**src/rtl/mono_colourizer.sv**
```systemverilog
// Monochrome intensity to RGB colourizer with frame-synchronous palette switching.
// Optional scanline dimming is compiled in with `define MONO_SCANLINE_EN.
module mono_colourizer #(
    parameter int IN_BITS    = 2,
    parameter int OUT_BITS   = 6,
    parameter int WDOG_LINES = 1024
) (
    input  logic                clk_sys,
    input  logic                n_reset,
    input  logic                ce_pix,
    input  logic [1:0]          mode_i,
    input  logic [IN_BITS-1:0]  level_i,
    input  logic                hsync_i,
    input  logic                vsync_i,
    input  logic                hblank_i,
    input  logic                vblank_i,
    input  logic                scanline_i,
    output logic [OUT_BITS-1:0] r_o,
    output logic [OUT_BITS-1:0] g_o,
    output logic [OUT_BITS-1:0] b_o,
    output logic                hsync_o,
    output logic                vsync_o,
    output logic                de_o,
    output logic [1:0]          mode_o,
    output logic                pending_o
);

    typedef enum logic [1:0] {
        PAL_WHITE   = 2'd0,
        PAL_GREEN   = 2'd1,
        PAL_AMBER   = 2'd2,
        PAL_INVERSE = 2'd3
    } palette_t;

    localparam int LMAX = (1 << IN_BITS) - 1;
    localparam int WW   = $clog2(WDOG_LINES + 1);
    localparam logic [WW-1:0] WLIM = WW'(WDOG_LINES);

    function automatic logic [7:0] comp8(input int peak, input int lvl);
        return 8'((peak * lvl + LMAX / 2) / LMAX);
    endfunction

    // Lookup tables are pure constants; no divider survives elaboration.
    logic [7:0] white_t [LMAX+1];
    logic [7:0] green_t [LMAX+1];
    logic [7:0] amber_t [LMAX+1];

    for (genvar l = 0; l <= LMAX; l++) begin : g_lut
        assign white_t[l] = comp8(255, l);
        assign green_t[l] = comp8(246, l);
        assign amber_t[l] = comp8(176, l);
    end

    logic           hs_prev, vs_prev;
    logic           hs_rise, vs_rise;
    palette_t       mode_q, mode_nx;
    logic [WW-1:0]  wdog_q, wdog_nx;
    logic           pending;

    assign hs_rise   = ce_pix & hsync_i & ~hs_prev;
    assign vs_rise   = ce_pix & vsync_i & ~vs_prev;
    assign pending   = (mode_i != mode_q);
    assign pending_o = n_reset & pending;
    assign mode_o    = mode_q;

    // mode_nx feeds stage 1 too, so the pixel carrying the vsync edge uses the new palette.
    always_comb begin
        mode_nx = mode_q;
        wdog_nx = wdog_q;
        if (ce_pix) begin
            if (vs_rise) begin
                mode_nx = palette_t'(mode_i);
                wdog_nx = '0;
            end else begin
                if (hs_rise && wdog_q != WLIM)
                    wdog_nx = wdog_q + WW'(1);
                if (wdog_nx == WLIM && pending) begin
                    mode_nx = palette_t'(mode_i);
                    wdog_nx = '0;
                end
            end
        end
    end

`ifdef MONO_SCANLINE_EN
    logic par_q, par_nx, par1;

    always_comb begin
        par_nx = par_q;
        if (vs_rise)
            par_nx = 1'b0;
        else if (hs_rise)
            par_nx = ~par_q;
    end
`else
    logic unused_scanline;
    assign unused_scanline = scanline_i;
`endif

    always_ff @(posedge clk_sys) begin
        if (!n_reset) begin
            hs_prev <= 1'b0;
            vs_prev <= 1'b0;
            mode_q  <= PAL_WHITE;
            wdog_q  <= '0;
`ifdef MONO_SCANLINE_EN
            par_q   <= 1'b0;
`endif
        end else begin
            if (ce_pix) begin
                hs_prev <= hsync_i;
                vs_prev <= vsync_i;
            end
            mode_q <= mode_nx;
            wdog_q <= wdog_nx;
`ifdef MONO_SCANLINE_EN
            par_q  <= par_nx;
`endif
        end
    end

    logic [IN_BITS-1:0] level1;
    logic               hs1, vs1, de1;
    palette_t           mode1;

    always_ff @(posedge clk_sys) begin
        if (!n_reset) begin
            level1 <= '0;
            hs1    <= 1'b0;
            vs1    <= 1'b0;
            de1    <= 1'b0;
            mode1  <= PAL_WHITE;
`ifdef MONO_SCANLINE_EN
            par1   <= 1'b0;
`endif
        end else if (ce_pix) begin
            level1 <= level_i;
            hs1    <= hsync_i;
            vs1    <= vsync_i;
            de1    <= ~(hblank_i | vblank_i);
            mode1  <= mode_nx;
`ifdef MONO_SCANLINE_EN
            par1   <= par_nx;
`endif
        end
    end

    logic [IN_BITS-1:0]  idx;
    logic [7:0]          r8, g8, b8;
    logic [OUT_BITS-1:0] r_nx, g_nx, b_nx;

    always_comb begin
        idx = (mode1 == PAL_INVERSE) ? ~level1 : level1;
        r8  = '0;
        g8  = '0;
        b8  = '0;
        case (mode1)
            PAL_WHITE, PAL_INVERSE: begin
                r8 = white_t[idx];
                g8 = white_t[idx];
                b8 = white_t[idx];
            end
            PAL_GREEN: g8 = green_t[idx];
            PAL_AMBER: begin
                r8 = white_t[idx];
                g8 = amber_t[idx];
            end
            default: ;
        endcase
        r_nx = de1 ? r8[7 -: OUT_BITS] : '0;
        g_nx = de1 ? g8[7 -: OUT_BITS] : '0;
        b_nx = de1 ? b8[7 -: OUT_BITS] : '0;
`ifdef MONO_SCANLINE_EN
        if (scanline_i && par1) begin
            r_nx = r_nx >> 1;
            g_nx = g_nx >> 1;
            b_nx = b_nx >> 1;
        end
`endif
    end

    always_ff @(posedge clk_sys) begin
        if (!n_reset) begin
            r_o     <= '0;
            g_o     <= '0;
            b_o     <= '0;
            hsync_o <= 1'b0;
            vsync_o <= 1'b0;
            de_o    <= 1'b0;
        end else if (ce_pix) begin
            r_o     <= r_nx;
            g_o     <= g_nx;
            b_o     <= b_nx;
            hsync_o <= hs1;
            vsync_o <= vs1;
            de_o    <= de1;
        end
    end

endmodule

```
**config.mk**
```make
export PLATFORM = ihp-sg13g2
export DESIGN_NAME = mono_colourizer
export DESIGN_NICKNAME = d
export VERILOG_FILES = /design/src/rtl/mono_colourizer.sv
export SDC_FILE = /design/constraint.sdc
export NUM_CORES = 1
export LEC_CHECK = 0
export BUFFER_PORTS_ARGS = -buffer_cell sg13g2_buf_4
export CAP_MARGIN = 20
export CORE_ASPECT_RATIO = 0.9
export CORE_MARGIN = 20
export CORE_UTILIZATION = 55
export CTS_BUF_LIST = sg13g2_buf_16
export DETAILED_ROUTE_END_ITERATION = 12
export GPL_TIMING_DRIVEN = 0
export HOLD_SLACK_MARGIN = 0.15
export PLACE_DENSITY_LB_ADDON = 0.2
export SLEW_MARGIN = 20
export SYNTH_ARGS = -nofsm -noshare
export SYNTH_HDL_FRONTEND = slang
export SYNTH_SLANG_ARGS = --single-unit
```
**constraint.sdc**
```tcl
create_clock -name clk_sys -period 1.37 [get_ports clk_sys]
set_input_delay 0.274 -clock clk_sys [delete_from_list [all_inputs] [get_ports clk_sys]]
set_output_delay 0.274 -clock clk_sys [all_outputs]
set_load 0.01 [all_outputs]
```
Word level (Yosys, flattened, before mapping)
Index checks and enable logic that the tools add are counted.
- $add $sub $neg: 1
- $lt $le $gt $ge: 1
- equal/unequal tests: 6
- muxes and demuxes: 24
- bitwise logic cells: 11
- reduce and logical (&&, ||, !) cells: 5
- operator list (operator ; number):
    $mux W8 ; 8
    $mux W11 ; 5
    $bmux W8 S2 ; 3
    $pmux W8 S3 ; 1
    $mux W6 ; 3
    $add A11 B1 Y11 const B ; 1
    $eq A11 B11 Y1 const B ; 1
    $ne A11 B11 Y1 const B ; 1
    $mux W2 ; 4
    $and A1 B1 Y1 ; 5
    $eq A2 B2 Y1 const B ; 2
    $ge A3 B3 Y1 const B ; 1
    $not A1 Y1 ; 3
    $not A2 Y3 ; 1
    $reduce_or A3 Y1 ; 1
    $eq A2 B1 Y1 const B ; 1
    $logic_and A1 B1 Y1 ; 2
    $logic_not A2 Y1 ; 1
    $ne A2 B2 Y1 ; 1
    $not A2 Y2 ; 1
    $reduce_or A2 Y1 ; 1
    $or A1 B1 Y1 ; 1
- register bits after elaboration: 41
- bits of input ports: 12
- output and inout port bits: 24
- logic and storage cells: 61

Longest topological paths before layout
Gate-level depths: netlist of the first run.
- depth in word-level cells: 11
- mapped depth: 6
- depth with buffers taken out: 5

Least setup slack after synthesis of the first run
No wires, ideal clock.
- path kind: input to register
- start point: input ce_pix
- end point: register wdog_q[7]
- setup time: 0.127 ns
- arrival: 1.029 ns
- required time: 1.243 ns
- path slack: 0.214 ns
- cell stages on the path: 6
- buffers on the path: 1
- path through: buf_8 > nand3b_1 > nor4_1 > nand2_1 > mux2_1 > nor2b_1
- cells in the longest elaborated chain, start to end: 10
- elaborated cells between the ends (all ways): 12
- classes of those cells: eq/ne: 1; mux: 5; bitwise: 4; reduce/logical: 2
- ends and longest elaborated chain (item ; line ; text):
    start: declaration ; 10 ; input logic ce_pix,
    $and A1 B1 Y1 (2 in series) ; 60 ; assign hs_rise = ce_pix & hsync_i & ~hs_prev;
    $logic_and A1 B1 Y1 ; 75 ; if (hs_rise && wdog_q != WLIM)
    $mux W11 ; 75 ;
    $mux W11 ; 71 ; if (vs_rise) begin
    $mux W11 ; 70 ; if (ce_pix) begin
    $eq A11 B11 Y1 ; 77 ; if (wdog_nx == WLIM && pending) begin
    $logic_and A1 B1 Y1 ; 77 ;
    $mux W11 ; 77 ;
    $mux W11 ; 71 ;
    end signal: assignment ; 115 ; wdog_q <= wdog_nx;
    end: declaration ; 57 ; logic [WW-1:0] wdog_q, wdog_nx;
Several ways; a longest one is shown, not always the timed one. The select of a mux whose other input is x is not followed.
A chain may end at the register's enable or synchronous reset.

Final worst setup path of the first run
- start point: input ce_pix
- end point: register wdog_q[10]
Same word-level chain as after synthesis.

==> results.toml, run 1 <==
[outcome]
status = "finished, final reports clean"

[yosys]
synthTopCellsByCount = "33 x dfrbpq_1, 28 x nand2_1, 24 x a21oi_1"
ys_warn_count = 1
ys_ff_latch = 33
yosysMostFrequentCell = "dfrbpq_1"
yosysTopAreaCellShare = 0.490
yosysTopAreaCell = "dfrbpq_1"
synthTopCellsByArea = "dfrbpq_1 49%, a21oi_1 6.6%, nand2_1 6.2%"
ys_types = 25
synth_ff_type = "dfrbpq_1"
avgSynthCellArea_um2 = 15.3
ys_seq_area_frac = 0.490
synthCells = 216
synth_area_um2 = 3300

[floorplan]
tap_cells = 0
chipWidth_um = 122
die_h_um = 113
num_io_pins = 36
core-area_um2 = 5520
initial_core_util = 0.598
rows = 18
fp.dieArea_um2 = 13800

[power]
powerDensity_nw_per_um2 = 627
p_leak_nw = 94.1
vdd_drop_max_v = 0.00585
power_w = 0.00286

[clock_network]
numCtsBuffers = 9
cts_tree = "built"
holdBufCountCts = 0
path_clk_slew_ns = 0.02
insertion_delay_ns = 0.16
clock_sinks = 33
h-tree-depth = 3
cts_buffer_depth = 2
root_buffer = "buf_16"

[sta]
drv_fanout = 0
fin_crit_ns = 1.30
setup_viol = 0
hold_viol = 0
period_share = 0.949
maxSlewHeadroom = 0.895
tightest_slew_ns = 0.263
rsz0062_at_grt = "false"
slew_violations = 0
skew_ns = 0.00630
fmax_ghz = 0.770

[worst_setup_path]
cp_max_fo = 8
r2r_end = "wdog_q[10]"
cp.arrival_ns = 1.33
cp.required_ns = 1.40
critPathLaunchType = "primary input"
worst_r2r_startpoint = "hs1"
end_kind = "register"
r2r_setup_slack_ns = 0.19
reg2reg_depth = 6
critPathKind = "in2reg"

[place]
io_buffers = 33
place_congestion = 0.507
place_hpwl_um = 5410
dp_cells = 291

[routing]
via_count = 1728
route.detailed.drc = 0
metal3_length_um = 3160
top_layer = "Metal4"
wirelength_um = 7060
wl_per_cell_um = 22.9
wl_metal2_um = 3670
drtAntennaViolNets = 0
via_per_inst = 5.61
dr_wl_metal4_um = 224
first_pass_iters = 4
drt_iter0_drc = 120

[global_routing]
grt_pass1_vias = 1782
grt_overflow_total = 0
antenna_found_initial = 0
grt_pass1_wl_um = 11300
grt.total_usage = 0.0767
grt_start_max_net_pins = 9

[cells_and_area]
syn_to_final_growth_pct = 38.2
finalCoreUtilization = 0.826
instances_no_fill = 308
layout-drive-gt1-share = 0.156
nets = 315
diodes = 0

[hold_path]
min_path_cells = 3
hold_class = "in2reg"
worstHoldEndpoint = "level1[0]"
worstHoldStart = "level_i[0]"

[flow_run]
drv_cap = 0
==> power by group <==
group	switching, W	internal [W]	total [W]
sequential	0.0000133	0.00133	0.00135
clock	0.000364	0.000967	0.00133
combinational	0.000101	0.0000784	0.000180
==> metrics by stage <==
stage | area [um2] | setup slack, ns | hold slack [ns] | TNS [ns]
after global placement | 4010 | 0.103 | 0.299 | 0
after global routing | 4560 | 0.0310 | 0.293 | 0
final | 4560 | 0.0705 | 0.287 | 0
after detailed placement | 4080 | -0.0970 | 0.306 | -0.240
after CTS | 4530 | 0.0488 | 0.285 | 0
after floorplan | 3530 | 0.214 | 0.297 | 0
==> per-layer routing <==
| metal | global-route usage | up-vias |
|---|---|---|
| Metal1 | - | 894 |
| Metal2 | 0.193 | 775 |
| Metal3 | 0.122 | 59 |
| Metal4 | 0 | 0 |
| Metal5 | 0 | - |
==> state kept, by name (all words and copies together) (netlist names) <==
name / count
wdog_q: 11
hsync_o: 1
vsync_o: 1
level1: 2
g_o: 6
vs1: 1
mode_o: 2
hs1: 1
r_o: 2
b_o: 2
mode1: 2
de1: 1
de_o: 1
==> area by class of cell <==
class                      instances  area [um2]
inverter                          10        54.4
sequential                        33        1620
clock buffer                       9         408
fill                             220         960
multi-input combinational        154        1490
tie                               33         240
timing repair buffer              44         566
buffer                            18         147
clock inverter                     7        38.1
==> what timing repair did <==
action                                  4_1_cts  5_1_grt
endpoints found under the setup margin        0        3
setup buffers                                 0        1
gates resized for setup                       0        2
==> worst max-delay path by stage <==
stage / endpoint / start / slack [ns] / cells past startpoint
6_report: wdog_q[10] / ce_pix / 0.07 / 8
5_1_grt: wdog_q[10] / ce_pix / 0.03 / 8
4_1_cts: wdog_q[7] / ce_pix / 0.05 / 7
3_5_place_dp: wdog_q[7] / ce_pix / -0.1 / 7
3_3_place_gp: wdog_q[10] / ce_pix / 0.10 / 6
2_1_floorplan: wdog_q[7] / ce_pix / 0.21 / 6
==> cell usage in the layout, fill, tap and decap left out, types with 6 or more instances in the layout <==
| cell | n |
|---|---|
| buf_16 | 9 |
| buf_1 | 27 |
| a21oi_1 | 24 |
| dfrbpq_1 | 33 |
| nand2_1 | 27 |
| buf_4 | 34 |
| and2_1 | 7 |
| nor2b_1 | 6 |
| nand3b_1 | 6 |
| inv_1 | 17 |
| tiehi | 33 |
| nor3_1 | 7 |
| nor2_1 | 20 |
| o21ai_1 | 20 |
==> worst max-delay path, cell delays in order <==
cell	delay (ns)
buf_8	0.05
buf_1	0.16
nand3b_1	0.14
buf_4	0.12
nor4_2	0.23
nand3_1	0.14
xor2_1	0.12
o21ai_1	0.08
==> cell families (layout without fill, tap and decap cells) <==
kind of cell,count (synthesis),count (layout),share of synthesized area
mux,5,5,0.0275
buf+inv,28,88,0.0610
flops,33,33,0.490
xor+xnor,6,6,0.0264
other cells,1,33,0.00220
simple gates,96,96,0.261
compound gates,47,47,0.132
Note: power is estimated with default switching activity, not from simulation.
==> inputs of run 2 (changes only) <==
Settings changed: BUFFER_PORTS_ARGS -buffer_cell sg13g2_buf_4 to not set, CORE_UTILIZATION 55 to 50, DONT_BUFFER_PORTS set to 1, GPL_TIMING_DRIVEN 0 to 1.
==> run 2 against run 1 <==
First-iteration DRC count decreased by 57%. Fmax increased by 15%. Clock-buffer cell count unchanged. Die area increased by 6.5%. Sequential power about the same.
==> results.toml, run 2 (synthesis gave the netlist of run 1 again) <==
[outcome]
status = "finished, final reports clean"

[hold_path]
worstHoldStart = "ce_pix"
min_path_cells = 1
hold_class = "in2reg"
worstHoldEndpoint = "mode1[1]"

[power]
powerDensity_nw_per_um2 = 713
vdd_drop_max_v = 0.00934
p_leak_nw = 160

[clock_network]
cts_setup_buffers = 0
holdBufCountCts = 0
cts_resized = 0
numCtsBuffers = 9
path_clk_slew_ns = 0.02
insertion_delay_ns = 0.16
root_buffer = "buf_16"
cts_tree = "built"
cts_buffer_depth = 2
clock_sinks = 33
h-tree-depth = 3

[floorplan]
initial_core_util = 0.538
num_io_pins = 36
chipWidth_um = 126
fp.dieArea_um2 = 14700
die_h_um = 117
tap_cells = 0
core-area_um2 = 6140
rows = 19

[worst_setup_path]
critPathLaunchType = "register"
cp.arrival_ns = 1.16
r2r_end = "wdog_q[7]"
crit_chain = "nand3b_1 -> nor4_1 -> nand2_1 -> mux2_1 -> nor2b_1"
critPathKind = "reg2reg"
r2r_setup_slack_ns = 0.24
worst_r2r_startpoint = "hs1"
cp_max_fo = 5
cp.required_ns = 1.40
slowest_stage = "nor4_1"
end_kind = "register"
reg2reg_depth = 5
critical_path.max_stage_delay_ns = 0.26

[cells_and_area]
regMostFlops = "wdog_q"
largest_reg_flops = 11
top_regs = "wdog_q x11, g_o x6"
nets = 261
layout_common_cells = "33 x dfrbpq_1, 33 x tiehi, 28 x nand2_1"
design_area_um2 = 3890
diodes = 0
syn_to_final_growth_pct = 17.9
layout-drive-gt1-share = 0.0433

[place]
placed_area_um2 = 3440
place_congestion = 0.503
place_hpwl_um = 4010
io_buffers = 0

[sta]
fin_crit_ns = 1.13
tightest_slew_ns = 0.256
hold_viol = 0
maxSlewHeadroom = 0.898
period_share = 0.822
drv_fanout = 0
slew_violations = 0
setup_viol = 0
rsz0062_at_grt = "false"
fmax_ghz = 0.888
skew_ns = 0.00248
fin_setup_tns_ns = 0

[routing]
route.detailed.drc = 0
wl_metal2_um = 2590
wl_per_cell_um = 20.9
drt_iter0_drc = 52
metal3_length_um = 2630
drtAntennaViolNets = 0
wirelength_um = 5320
first_pass_iters = 4
via_count = 1431
via_per_inst = 5.63
dr_wl_metal4_um = 86

[global_routing]
grt_start_max_net_pins = 29
grt_overflow_total = 0
grt_pass1_vias = 1440
antenna_found_initial = 0
grt.total_usage = 0.0530
grt_pass1_wl_um = 8530

[flow_run]
drv_cap = 0
## run 2: cell count changes in the layout (fill, tap and decap cells not counted)
cell     change
buf_4       -34
buf_1       -19
buf_8        -1
nand2_1      +1
nand2_2      -1
nor4_1       +1
nor4_2       -1
## run 2: worst max-delay path by stage
stage	start	cells past startpoint	endpoint	slack, ns
after global placement	ce_pix	5	wdog_q[7]	0.19
final	hs1	5	wdog_q[7]	0.24
after detailed placement	ce_pix	5	wdog_q[7]	0.20
after floorplan	ce_pix	6	wdog_q[7]	0.21
after CTS	wdog_q[5]	5	mode1[0]	0.24
after global routing	hs1	5	wdog_q[7]	0.14
## run 2: stage by stage
step,hold WS (ns),instances,utilization,worst slack (ns),power (W)
CTS,0.188,254,0.634,0.238,0.00279
global placement,0.313,238,0.561,0.191,0.00145
detailed placement,0.317,238,0.561,0.196,0.00146
floorplan,0.297,248,-,0.214,0.00145
finish,0.191,254,0.634,0.243,0.00277
global route,0.192,254,0.634,0.138,0.00285
## run 2: final cells by class
type | instances | area, um2
tie cells | 33 | 240
clock inverters | 7 | 38.1
fillers | 321 | 2250
inverters | 10 | 54.4
clock buffers | 9 | 408
repair buffers | 8 | 58.1
flip-flops and latches | 33 | 1620
multi-input cells | 154 | 1480
## run 2: critical path, delay by kind of cell, from the launching register on
kind	cells	cell delay [ns]
flip-flops	1	0.19
AND/OR/NAND/NOR	4	0.66
multiplexers	1	0.14
## run 2: routing by layer
metal   vias to the layer above  global-route usage  share of wire
Metal5                        -                   0         0.0019
Metal4                        2                   0          0.016
Metal3                       14              0.0952           0.49
Metal2                      623               0.119           0.49
Metal1                      792                   -              -
## run 2: report_power, final
group	total [W]	switching [W]	internal, W
clock network	0.00132	0.000356	0.000967
logic	0.0000924	0.0000601	0.0000323
registers	0.00136	0.0000212	0.00133
==> inputs of run 3 (changes only) <==
Clock period 1.37 ns to 1.14 ns, I/O delays scaled along.
==> run 3 against run 2 <==
Hold slack got worse by 0.045 ns. Clock power rose by 20%. Non-clock buffer count rose by 11. Via count rose by 4.2%. Combinational power rose by 34%. Total power rose by 20%. First-iteration DRC count fell by 1.9%. Register-to-register slack got worse by 0.20 ns. Die area did not move. Critical path type unchanged. Highest routed layer is now Metal4.
==> results.toml, run 3 (synthesis gave the netlist of run 1 again) <==
[outcome]
status = "finished, final reports clean"

[global_routing]
grt_pass1_wl_um = 9110
grt_pass1_vias = 1523
grt.total_usage = 0.0555
grt_start_max_net_pins = 29
grt_overflow_total = 0
antenna_found_initial = 0

[place]
io_buffers = 0
place_hpwl_um = 4070
place_congestion = 0.506

[clock_network]
clock_sinks = 33
insertion_delay_ns = 0.16
cts_buffer_depth = 2
root_buffer = "buf_16"
path_clk_slew_ns = 0.02
h-tree-depth = 3
cts_tree = "built"
numCtsBuffers = 9

[cells_and_area]
layout_common_cells = "33 x tiehi, 29 x dfrbpq_1, 28 x nand2_1"
largest_reg_flops = 11
regMostFlops = "wdog_q"
nets = 272
diodes = 0
multi_input_area_um2 = 1500
layout.area.seq_um2 = 1620
top_regs = "wdog_q x11, g_o x6"
n_fill_cell = 302
layout-drive-gt1-share = 0.0830
layout_commonest_cell = "tiehi"
syn_to_final_growth_pct = 21.7

[sta]
period_share = 0.966
slew_violations = 0
hold_viol = 0
fin_crit_ns = 1.10
fmax_ghz = 0.908
setup_viol = 0
fin_setup_tns_ns = 0
whs_ns = 0.146
drv_fanout = 0
skew_ns = 0.00329
tightest_slew_ns = 0.241
maxSlewHeadroom = 0.904

[worst_setup_path]
worst_r2r_startpoint = "hs1"
r2r_setup_slack_ns = 0.04
r2r_end = "mode1[0]"
end_kind = "register"
critical_path.max_stage_delay_ns = 0.25
cp.required_ns = 1.17
critPathLaunchType = "register"
slowest_stage = "nor4_2"
cp.arrival_ns = 1.14
crit_chain = "buf_2 -> nand3b_1 -> nor4_2 -> nor3_2 -> mux2_1 -> a21oi_2"
critPathKind = "reg2reg"
reg2reg_depth = 6
cp_max_fo = 3

[floorplan]
core-area_um2 = 6140
tap_cells = 0
die_h_um = 117
fp.dieArea_um2 = 14700
rows = 19
initial_core_util = 0.538
chipWidth_um = 126
num_io_pins = 36

[routing]
wl_metal2_um = 2620
route.detailed.drc = 0
dr_wl_metal4_um = 156
first_pass_iters = 4
wl_per_cell_um = 21.1
metal3_length_um = 2800
drt_iter0_drc = 51
via_per_inst = 5.63
wirelength_um = 5580
via_count = 1491
drtAntennaViolNets = 0

[power]
p_leak_nw = 157
powerDensity_nw_per_um2 = 831
vdd_drop_max_v = 0.00705

[hold_path]
hold_class = "in2reg"
worstHoldEndpoint = "mode1[1]"
min_path_cells = 1
worstHoldStart = "ce_pix"

[flow_run]
drv_cap = 0
==> run 3: cell types whose count changed in the layout (fill, tap and decap cells not counted) <==
cell and change:
dlygate4sd3_1 +1, nor3_1 -2, a21oi_2 +2, buf_2 +3, dfrbpq_1 -4, a21oi_1 -2, nor3_2 +2, dfrbpq_2 +4
buf_1 +7
==> run 3: per-layer routing <==
layer	vias to the layer above	GRT usage	part of all wire
Metal3	27	0.102	0.50
Metal4	0	0	0.028
Metal5	-	0	0
Metal1	811	-	-
Metal2	653	0.122	0.47
==> run 3: timing repair <==
action,4_1_cts,5_1_grt
endpoints found under the setup margin,0,6
endpoints found under the hold margin,0,1
hold buffers,0,1
setup buffers,0,3
resized for setup,0,10
==> run 3: worst max-delay path by stage <==
stage	slack, ns	start	to
final	0.04	hs1	mode1[0]
after global routing	-0.01	wdog_q[2]	mode_o[1]
after CTS	0.02	wdog_q[5]	mode1[0]
after detailed placement	0.02	wdog_q[5]	mode1[0]
after global placement	0.04	ce_pix	wdog_q[7]
after floorplan	0.03	ce_pix	wdog_q[7]
==> run 3: final cells by class <==
cell class	count	area share
flip-flops and latches	33	0.404
multi-input cells	154	0.374
clock buffers	9	0.102
tie cells	33	0.0596
repair buffers	19	0.0379
inverters	10	0.0136
clock inverters	7	0.00949
==> run 3: metrics by stage <==
stage	cell area, um2	total power, W	instances	setup WS, ns	util
5_1_grt	4020	0.00343	265	-0.0121	0.655
3_5_place_dp	3490	0.00175	245	0.0246	0.569
6_report	4020	0.00334	265	0.0393	0.655
4_1_cts	3940	0.00335	261	0.0250	0.642
3_3_place_gp	3490	0.00175	245	0.0426	0.569
2_1_floorplan	3530	0.00174	248	0.0302	-
==> run 3: worst max-delay path, delay by kind of cell (launching register included) <==
kind                   cells  cell delay (ns)
AND/OR/NAND/NOR            3             0.50
AO/OA/AOI/OAI              1             0.07
buffers and inverters      1             0.08
flip-flops                 1             0.17
multiplexers               1             0.15
==> run 3: power by group <==
part,switching [W],internal (W)
sequential,0.0000241,0.00161
combinational,0.0000786,0.0000458
clock,0.000420,0.00116
